**src/rtl/pll_lock_supervisor.sv**
```systemverilog
// Supervises a Gowin rPLL from its reference clock: pulses the PLL reset, qualifies LOCK,
// and releases the downstream reset domains one by one once lock has proven stable.
module pll_lock_supervisor #(
  parameter int NUM_DOMAINS         = 3,
  parameter int PLL_RST_CYCLES      = 16,
  parameter int LOCK_STABLE_CYCLES  = 1024,
  parameter int LOCK_TIMEOUT_CYCLES = 65536,
  parameter int STAGGER_CYCLES      = 8,
  parameter int CNT_W               = 8
) (
  input  logic                   clkin,
  input  logic                   reset,
  input  logic                   pll_lock,
  output logic                   pll_rst,
  output logic [NUM_DOMAINS-1:0] domain_rst,
  output logic                   ready,
  output logic [CNT_W-1:0]       relock_count,
  output logic                   timeout_err
);

  localparam int RW = $clog2(PLL_RST_CYCLES) + 1;
  localparam int TW = $clog2(LOCK_TIMEOUT_CYCLES) + 1;
  localparam int SW = $clog2(LOCK_STABLE_CYCLES) + 1;
  localparam int GW = $clog2((NUM_DOMAINS - 1) * STAGGER_CYCLES + 1) + 1;

  localparam logic [RW-1:0]    RST_LAST   = RW'(PLL_RST_CYCLES - 1);
  localparam logic [TW-1:0]    TO_LAST    = TW'(LOCK_TIMEOUT_CYCLES - 1);
  localparam logic [SW-1:0]    STB_LAST   = SW'(LOCK_STABLE_CYCLES - 1);
  localparam bit               STB_ONE    = (LOCK_STABLE_CYCLES == 1);
  localparam logic [CNT_W-1:0] RELOCK_MAX = '1;

  typedef enum logic [2:0] {
    ST_PLL_RST,
    ST_WAIT_LOCK,
    ST_STABLE,
    ST_RELEASE,
    ST_RUN
  } state_e;

  state_e                 state_q;
  logic                   sync_q;
  logic                   lock_s_q;
  logic [RW-1:0]          rst_cnt_q;
  logic [TW-1:0]          to_cnt_q;
  logic [SW-1:0]          stb_cnt_q;
  logic [GW-1:0]          stg_cnt_q;
  logic                   pll_rst_q;
  logic [NUM_DOMAINS-1:0] domain_rst_q;
  logic                   ready_q;
  logic [CNT_W-1:0]       relock_q;
  logic                   timeout_err_q;

  logic [NUM_DOMAINS-1:0] rel_mask_d;
  logic [NUM_DOMAINS-1:0] domain_rst_d;
  logic [CNT_W-1:0]       relock_d;
  logic                   lock_lost;

  // Domain k is released on the RELEASE edge where the stagger count equals k*STAGGER_CYCLES.
  always_comb begin
    rel_mask_d = '0;
    for (int k = 0; k < NUM_DOMAINS; k++) begin
      if (stg_cnt_q == GW'(k * STAGGER_CYCLES)) rel_mask_d[k] = 1'b1;
    end
  end

  assign domain_rst_d = domain_rst_q & ~rel_mask_d;
  assign relock_d     = (relock_q == RELOCK_MAX) ? relock_q : relock_q + CNT_W'(1);
  assign lock_lost    = ((state_q == ST_RELEASE) || (state_q == ST_RUN)) && !lock_s_q;

  always_ff @(posedge clkin or posedge reset) begin
    if (reset) begin
      sync_q        <= 1'b0;
      lock_s_q      <= 1'b0;
      state_q       <= ST_PLL_RST;
      rst_cnt_q     <= '0;
      to_cnt_q      <= '0;
      stb_cnt_q     <= '0;
      stg_cnt_q     <= '0;
      pll_rst_q     <= 1'b1;
      domain_rst_q  <= '1;
      ready_q       <= 1'b0;
      relock_q      <= '0;
      timeout_err_q <= 1'b0;
    end else begin
      sync_q   <= pll_lock;
      lock_s_q <= sync_q;
      if (lock_lost) begin
        // Losing lock after release drops every domain at once and restarts the PLL.
        state_q      <= ST_PLL_RST;
        pll_rst_q    <= 1'b1;
        domain_rst_q <= '1;
        ready_q      <= 1'b0;
        relock_q     <= relock_d;
        rst_cnt_q    <= '0;
        to_cnt_q     <= '0;
        stb_cnt_q    <= '0;
        stg_cnt_q    <= '0;
      end else begin
        case (state_q)
          ST_PLL_RST: begin
            pll_rst_q    <= 1'b1;
            domain_rst_q <= '1;
            ready_q      <= 1'b0;
            if (rst_cnt_q == RST_LAST) begin
              state_q   <= ST_WAIT_LOCK;
              pll_rst_q <= 1'b0;
              rst_cnt_q <= '0;
              to_cnt_q  <= '0;
            end else begin
              rst_cnt_q <= rst_cnt_q + RW'(1);
            end
          end
          ST_WAIT_LOCK: begin
            if (lock_s_q) begin
              state_q   <= ST_STABLE;
              stb_cnt_q <= SW'(1);
              to_cnt_q  <= '0;
            end else if (to_cnt_q == TO_LAST) begin
              state_q       <= ST_PLL_RST;
              pll_rst_q     <= 1'b1;
              timeout_err_q <= 1'b1;
              rst_cnt_q     <= '0;
              to_cnt_q      <= '0;
            end else begin
              to_cnt_q <= to_cnt_q + TW'(1);
            end
          end
          ST_STABLE: begin
            // A dropout here is treated as a glitch: requalify from scratch, no relock event.
            if (!lock_s_q) begin
              state_q   <= ST_WAIT_LOCK;
              to_cnt_q  <= '0;
              stb_cnt_q <= '0;
            end else if (STB_ONE || (stb_cnt_q == STB_LAST)) begin
              state_q   <= ST_RELEASE;
              stb_cnt_q <= '0;
              stg_cnt_q <= '0;
            end else begin
              stb_cnt_q <= stb_cnt_q + SW'(1);
            end
          end
          ST_RELEASE: begin
            domain_rst_q <= domain_rst_d;
            stg_cnt_q    <= stg_cnt_q + GW'(1);
            if (rel_mask_d[NUM_DOMAINS-1]) begin
              state_q   <= ST_RUN;
              ready_q   <= 1'b1;
              stg_cnt_q <= '0;
            end
          end
          ST_RUN: begin
          end
          default: begin
            state_q      <= ST_PLL_RST;
            pll_rst_q    <= 1'b1;
            domain_rst_q <= '1;
            ready_q      <= 1'b0;
          end
        endcase
      end
    end
  end

  assign pll_rst      = pll_rst_q;
  assign domain_rst   = domain_rst_q;
  assign ready        = ready_q;
  assign relock_count = relock_q;
  assign timeout_err  = timeout_err_q;

endmodule

```
**config.mk**
```make
export PLATFORM = asap7
export DESIGN_NAME = pll_lock_supervisor
export DESIGN_NICKNAME = d
export VERILOG_FILES = /design/src/rtl/pll_lock_supervisor.sv
export SDC_FILE = /design/constraint.sdc
export NUM_CORES = 1
export LEC_CHECK = 0
export ABC_AREA = 1
export CAP_MARGIN = 20
export CORE_ASPECT_RATIO = 0.5
export CORE_MARGIN = 1.2
export CORE_UTILIZATION = 40
export CORNER = TC
export DETAILED_ROUTE_END_ITERATION = 12
export DONT_BUFFER_PORTS = 1
export HOLD_SLACK_MARGIN = 15.0
export SETUP_SLACK_MARGIN = 15.0
export SYNTH_ARGS = -nofsm -noshare
export SYNTH_HDL_FRONTEND = slang
export SYNTH_SLANG_ARGS = --single-unit
export TNS_END_PERCENT = 1
```
**constraint.sdc**
```tcl
# times in ps, capacitances in fF
create_clock -name clkin -period 695 [get_ports clkin]
set_clock_uncertainty 15 [all_clocks]
set_input_delay 0 -clock clkin [delete_from_list [all_inputs] [get_ports clkin]]
set_output_delay 0 -clock clkin [all_outputs]
set_load 5 [all_outputs]
```
==> reports/metrics.cfg, run 1 <==
[synth]
ys_seq_elements=58
yosysUniqueCellTypes=30
synth_top_flop_cell=DFFASRHQNx1
ys_async_sr_fraction_pct=100
avgSynthCellArea_um2=0.143
netlist_area_um2=53.8
yosysWarnings=1
yosysSeqAreaShare_pct=40.8
syn_inst=377

[power]
leakagePower_nw=41.4
peakVddDrop_mv=1.79
totalPowerFinal_uw=349
cellPowerDensity_nw_per_um2=5780

[placed_design]
place.gp.congestion=0.526
pre_cts_ws_ps=308
placedCellCount=486
dp_hpwl_um=602
dpl_cell_area_um2=57.4
portBuffers=0

[clock_network]
path_clk_slew_ps=21
cts_root_buf=BUFx4
cts_buffer_depth=2
cts_sinks=58
htree_levels=3
cts_setup_buffers=0
clk_latency_ps=62
numCtsBuffers=9
cts_tree=built

[worst_setup_path]
cp.required_ps=719
cp_max_fo=15
rr_startpoint=state_q[1]
worstReg2RegEnd=to_cnt_q[15]
worst-setup-path-type=reg2reg
crit_end=to_cnt_q[15]
end_kind=register
crit_start=state_q[1]
r2r_cells=6
reg2reg_slack_ps=310
arrival_ps=409
cp-start-kind=register

[timing]
fin_crit_sh_pct=55.4
setup_viol=0
worstMarginPinSlew_ps=215
hold_viol_final=0
slew_headroom_pct=32.8
finalSetupTns_ps=0
max_clock_freq_mhz=2600
rsz0062_at_grt=false
fin_crit_ps=385
drv_slew=0
setup_ws_ps=310

[floorplanning]
coreArea_um2=128
die_area_um2=199
rows=29
chipHeight_um=10.6
die_w_um=18.8
ios=17
start_util_pct=42.0

[detailed_routing]
totalWireLength_um=826
vias=3236
first_pass_iters=3
via_per_inst=6.27
wl_per_cell_um=1.60
ant_nets=0
drc=0
drtIter0Drc=62

[layout]
post-route-cell-area_um2=60.4
final_cell_count_no_fill=516
fillers=694
drive_gt1_share_pct=20.5
layout_common_cells=DFFASRHQNx1 (58), TIEHIx1 (58), INVx1 (57)
antenna_cells=0
fin_nets=456
area_growth_pct=12.1

[outcome]
outcome=finished clean

[min_path]
hold_path.class=in2async

[global_route]
grt_pass1_vias=2988
grt_pass1_wl_um=1410
grt.total_usage_pct=5.55
grt_max_degree=35
overflow=0

[job]
maxCapViolCount=0

## worst max-delay path: stages (launching register included)
cell and delay [ps]:
DFFASRHQNx1 86, NAND2x1 40, NOR2x1 27, OAI21x1 72
AND3x4 51, NOR2x2 39, OAI22x1 25
## layer usage
metal / track usage (%) / routed length [µm] / up-vias
M1: - / - / 1295
M2: 13.9 / 376 / 1825
M3: 9.71 / 377 / 93
M4: 2.13 / 49 / 23
M5: 1.55 / 23 / 0
M6: 0 / 0 / 0
M7: 0 / 0 / -
## power breakdown
part | total [mW] | leakage, nW | switching [mW] | internal, mW
logic | 0.163 | 30.2 | 0.110 | 0.0526
registers | 0.101 | 8.77 | 0.0174 | 0.0833
clock network | 0.0855 | 2.44 | 0.0355 | 0.0501
total | 0.349 | 41.4 | 0.163 | 0.186
## timing repair
| item | in CTS | in global routing |
|---|---|---|
| gates resized for setup | 0 | 0 |
| hold buffers | 14 | 0 |
| endpoints found under the hold margin | 56 | 0 |
## registers in the layout, indices dropped and copies added, names as in the netlist
register and cells:
domain_rst 3, lock_s_q 1, pll_rst 1, ready 1
relock_count 8, rst_cnt_q 5, state_q 3, stb_cnt_q 11
stg_cnt_q 6, sync_q 1, timeout_err 1, to_cnt_q 17
## logic make-up after synthesis
| family | share of synthesized area (%) |
|---|---|
| buffers and inverters | 6.58 |
| other | 0.0812 |
| AND/OR/NAND/NOR | 24.3 |
| flip-flops | 40.8 |
| XOR/XNOR | 9.23 |
| AO/OA/AOI/OAI | 19.0 |
## synth_stat cells (3+ instances only)
master	n	area, µm²
NOR2x1	38	3.32
AND2x2	9	0.787
BUFx2	3	0.219
AO21x1	14	1.22
AOI21x1	7	0.816
XOR2x2	25	4.01
OA21x2	4	0.408
AND3x1	4	0.350
OAI21x1	38	4.43
DFFASRHQNx1	58	22.0
XNOR2x2	6	0.962
INVx1	58	2.54
NOR3x1	5	0.802
AND4x1	4	0.408
OR3x1	6	0.525
NAND2x1	48	4.20
OAI22x1	22	3.21
NOR2x2	5	0.729
NAND2x2	3	0.437
NAND3x1	5	0.802
INVx2	5	0.292
## worst min-delay path by stage
stage / start / endpoint / cells past startpoint
after floorplan: pll_lock / sync_q / 0
after global placement: pll_lock / sync_q / 0
after CTS: reset / to_cnt_q[11] / 7
after detailed placement: pll_lock / sync_q / 0
after global routing: reset / to_cnt_q[11] / 7
final: reset / to_cnt_q[11] / 7
## final cells by class
| cell class | instances | area (µm²) | area share, % |
|---|---|---|---|
| Clock buffer | 16 | 1.92 | 3.19 |
| Inverter | 63 | 2.84 | 4.71 |
| Multi-Input combinational cell | 248 | 28.3 | 46.8 |
| Sequential cell | 58 | 22.0 | 36.4 |
| Tap cell | 58 | 1.69 | 2.80 |
| Tie cell | 58 | 2.54 | 4.20 |
| Timing Repair Buffer | 15 | 1.11 | 1.84 |
## through the flow
stage                     utilization, %  hold slack, ps
after floorplan                        -           -25.4
after global placement              44.8           -25.3
after detailed placement            44.8           -25.3
after CTS                           47.1            21.8
after global routing                47.1            22.2
final                               47.1            19.5
(Power assumes the default switching activity.)
==> run 2: changes to the inputs <==
clock period = 390 ps   (was 695 ps; I/O delays follow)
==> run 2 against run 1 <==
Net effect: cell count grew 0.19%; power increased by 70%; non-clock buffer count increased by 3; clock power grew 39%; via count rose by 3.1%.
==> reports/metrics.cfg, run 2 (synthesis results as in run 1) <==
[detailed_routing]
dr_wl_m3_um=397
vias=3337
wl_m4_um=47
drtIter0Drc=66
totalWireLength_um=857
wl_m2_um=388
drc=0
via_per_inst=6.45
wl_per_cell_um=1.66
first_pass_iters=4
ant_nets=0
dr.max_layer_used=M5

[layout]
utilization_pct=46.9
area_growth_pct=11.7
largest_register_ffs=17
multi_input_area_um2=28.3
layout_common_cells=DFFASRHQNx1 (58), TIEHIx1 (58), INVx1 (57)
ff_latch_area_um2=22.0
drive_gt1_share_pct=20.7
top_register=to_cnt_q
fin_nets=459
antenna_cells=0
fillers=693

[floorplanning]
coreArea_um2=128
die_w_um=18.8
die_area_um2=199
ios=17
rows=29
chipHeight_um=10.6
start_util_pct=42.0

[min_path]
hold_path.class=in2async

[worst_setup_path]
cp-start-kind=register
cp.required_ps=419
r2r_cells=6
end_kind=register
worst-setup-path-type=reg2reg
cp_max_fo=8
arrival_ps=383

[timing]
hold_viol_final=0
fin_crit_ps=354
drv_slew=0
finalSetupTns_ps=0
setup_viol=0
setup_ws_ps=36.0
slew_headroom_pct=71.1
holdWs_ps=17.2
rsz0062_at_grt=false
fin_crit_sh_pct=90.8
worstMarginPinSlew_ps=92.6
max_clock_freq_mhz=2830

[global_route]
grt.total_usage_pct=5.69
grt_pass1_vias=3073
grt_pass1_wl_um=1450
grt_max_degree=23
overflow=0

[power]
leakagePower_nw=41.2
cellPowerDensity_nw_per_um2=9860
peakVddDrop_mv=3.79

[clock_network]
clk_latency_ps=61
htree_levels=3
path_clk_slew_ps=19
cts_tree=built
cts_sinks=58
numCtsBuffers=9
cts_buffer_depth=2
cts_setup_buffers=0
cts_root_buf=BUFx4

[placed_design]
dp_hpwl_um=624
pre_cts_ws_ps=37.8
portBuffers=0
place.gp.congestion=0.531

[outcome]
outcome=finished clean

[job]
maxCapViolCount=0

## run 2: layout make-up
class / instances / area share (%)
Timing Repair Buffer: 18 / 2.38
Tap cell: 58 / 2.81
Tie cell: 58 / 4.22
Inverter: 63 / 4.73
Multi-Input combinational cell: 248 / 47.0
Clock buffer: 14 / 2.30
Sequential cell: 58 / 36.6
## run 2: routing by layer
layer  vias up  track usage [%]
M4          26             1.97
M1        1299                -
M2        1911             13.9
M7           -                0
M5           0             1.47
M6           0                0
M3         101             10.5
## run 2: timing repair
action	CTS	global route
endpoints found under the hold margin	59	0
hold buffers	14	0
gates resized for setup	0	0
## run 2: report_power, final
| part | internal (mW) | switching (mW) |
|---|---|---|
| logic | 0.0964 | 0.197 |
| registers | 0.149 | 0.0313 |
| clock network | 0.0598 | 0.0595 |
| total | 0.305 | 0.288 |
## run 2: stage by stage
stage | power, mW | area [µm²] | cells
after floorplan | 0.458 | 56.3 | 434
after global placement | 0.476 | 57.7 | 489
after detailed placement | 0.476 | 57.7 | 489
after CTS | 0.598 | 60.1 | 517
after global routing | 0.620 | 60.1 | 517
final | 0.593 | 60.1 | 517
## run 2: critical path, stage by stage (launching register included)
cell and delay [ps]:
DFFASRHQNx1 87, NAND2x1 41, NOR2x1 28, OAI21x1 44, BUFx3 40, AO21x1 47
XOR2x2 32
## run 2: path summary, 6_finish.rpt
path	startpoint	endpoint	slack [ps]
setup / recovery	state_q[1]	relock_count[0]	36
min in group clkin	pll_lock	sync_q	27
setup reg to reg	state_q[1]	relock_count[0]	36
hold / removal	reset	pll_rst	17
max in group asynchronous	reset	ready	269
hold reg to reg	sync_q	lock_s_q	33
==> run 3: changes to the inputs <==
CORE_ASPECT_RATIO = 0.75   (was 0.5)
PLACE_DENSITY = 0.66   (was unset)
==> run 3 against run 2 <==
Net effect: cell area grew 1.4%; non-clock buffer count is 2 lower; worst hold slack better by 6.6 ps; critical path depth unchanged; sequential share of layout area down 0.51 points; first-iteration DRC count grew 6.1%; setup slack improved by 2.6 ps; highest routed layer unchanged.
==> reports/metrics.cfg, run 3 (synthesis results as in run 1) <==
[outcome]
outcome=finished clean

[worst_setup_path]
cp_max_fo=8
path_buf_inv=1
max_stage_delay_ps=87
crit_path_cell_trace=NAND2x1, NOR2x1, OAI21x1, BUFx3, AO21x1, XOR2x2
slowest_stage=DFFASRHQNx1
path_delay_family=compound AO/OA/AOI/OAI gates
cp-start-kind=register
worst-setup-path-type=reg2reg
cp.required_ps=421
end_kind=register
arrival_ps=382

[power]
totalPowerFinal_uw=631
peakVddDrop_mv=2.63
leakagePower_nw=41.9
cellPowerDensity_nw_per_um2=10400

[layout]
layout_common_cells=DFFASRHQNx1 (58), TIEHIx1 (58), INVx1 (57)
antenna_cells=0
multi_input_area_um2=28.3
fillers=675
largest_register_ffs=17
ff_latch_area_um2=22.0
area_growth_pct=13.3
drive_gt1_share_pct=20.7
final_cell_count_no_fill=531
fin_nets=457
top_register=to_cnt_q

[detailed_routing]
wl_per_cell_um=1.57
drtIter0Drc=70
ant_nets=0
totalWireLength_um=836
via_per_inst=6.12
drc=0
first_pass_iters=3
vias=3252

[global_route]
grt_pass1_wl_um=1440
grt.total_usage_pct=5.64
use_m4_pct=2.36
m2_usage_pct=13.2
grt_max_degree=32
grt.busiest_layer=M2
grt_pass1_vias=3085
overflow=0
use_m3_pct=10.9

[timing]
worstMarginPinSlew_ps=147
slew_headroom_pct=53.9
hold_viol_final=0
rsz0062_at_grt=false
max_clock_freq_mhz=2850
finalSetupTns_ps=0
drv_slew=0
setup_ws_ps=38.6
fin_crit_sh_pct=90.1
setup_viol=0
fin_crit_ps=351

[clock_network]
cts_root_buf=BUFx4
cts_tree=built
cts_sinks=58
cts_resized=0
path_clk_slew_ps=21
numCtsBuffers=9
cts_buffer_depth=2
cts_setup_buffers=0
htree_levels=3
clk_latency_ps=63
postCtsHoldBufs=13

[placed_design]
pre_cts_ws_ps=43.4
portBuffers=0
placedCellCount=502
place.gp.congestion=0.547
dp_hpwl_um=619

[floorplanning]
start_util_pct=41.5
die_area_um2=197
ios=17
rows=36
coreArea_um2=130
chipHeight_um=12.4
die_w_um=15.8

[min_path]
hold_path.class=in2reg

[job]
maxCapViolCount=0

run 3: cell types whose count changed in the layout (fill, tap and decap cells not counted), sizes merged:
cell	change
BUF	-2
INV	+2
run 3: area by class of cell:
| type | count | area share, % |
|---|---|---|
| clock buffer | 14 | 3.08 |
| sequential | 58 | 36.1 |
| multi-input combinational | 248 | 46.4 |
| clock inverter | 2 | 0.263 |
| inverter | 63 | 4.66 |
| tap | 72 | 3.44 |
| tie | 58 | 4.16 |
| timing repair buffer | 16 | 1.98 |
run 3: routing by layer:
layer  routed length (µm)  vias up
M1                      -     1298
M2                    350     1824
M3                    411      112
M4                     61       18
M5                     11        0
M6                      0        0
M7                      0        -
run 3: path summary, 6_finish.rpt:
check	startpoint	to	slack (ps)	cells after the start
max in group asynchronous	reset	domain_rst[0]	243	7
min in group asynchronous	reset	sync_q	27	7
max	state_q[1]	relock_count[0]	39	6
max reg2reg	state_q[1]	relock_count[0]	39	6
min	pll_lock	sync_q	24	7
min reg2reg	sync_q	lock_s_q	30	1
run 3: where the power goes:
group          switching [mW]  internal (mW)  leakage [nW]
sequential             0.0315          0.148          8.77
clock                  0.0671         0.0925          2.65
combinational           0.197         0.0952          30.5
total                   0.295          0.336          41.9
run 3: worst min-delay path: cells and delay by family:
kind	cells	cell delay, ps
buf+inv	7	116
run 3: stage by stage:
step	cell area (µm²)	utilization (%)	hold WS, ps
after floorplan	56.3	-	-25.4
after global placement	58.0	44.7	-25.3
after detailed placement	58.0	44.7	-25.3
after CTS	61.0	47.0	22.8
after global routing	61.0	47.0	21.9
final	61.0	47.0	23.8
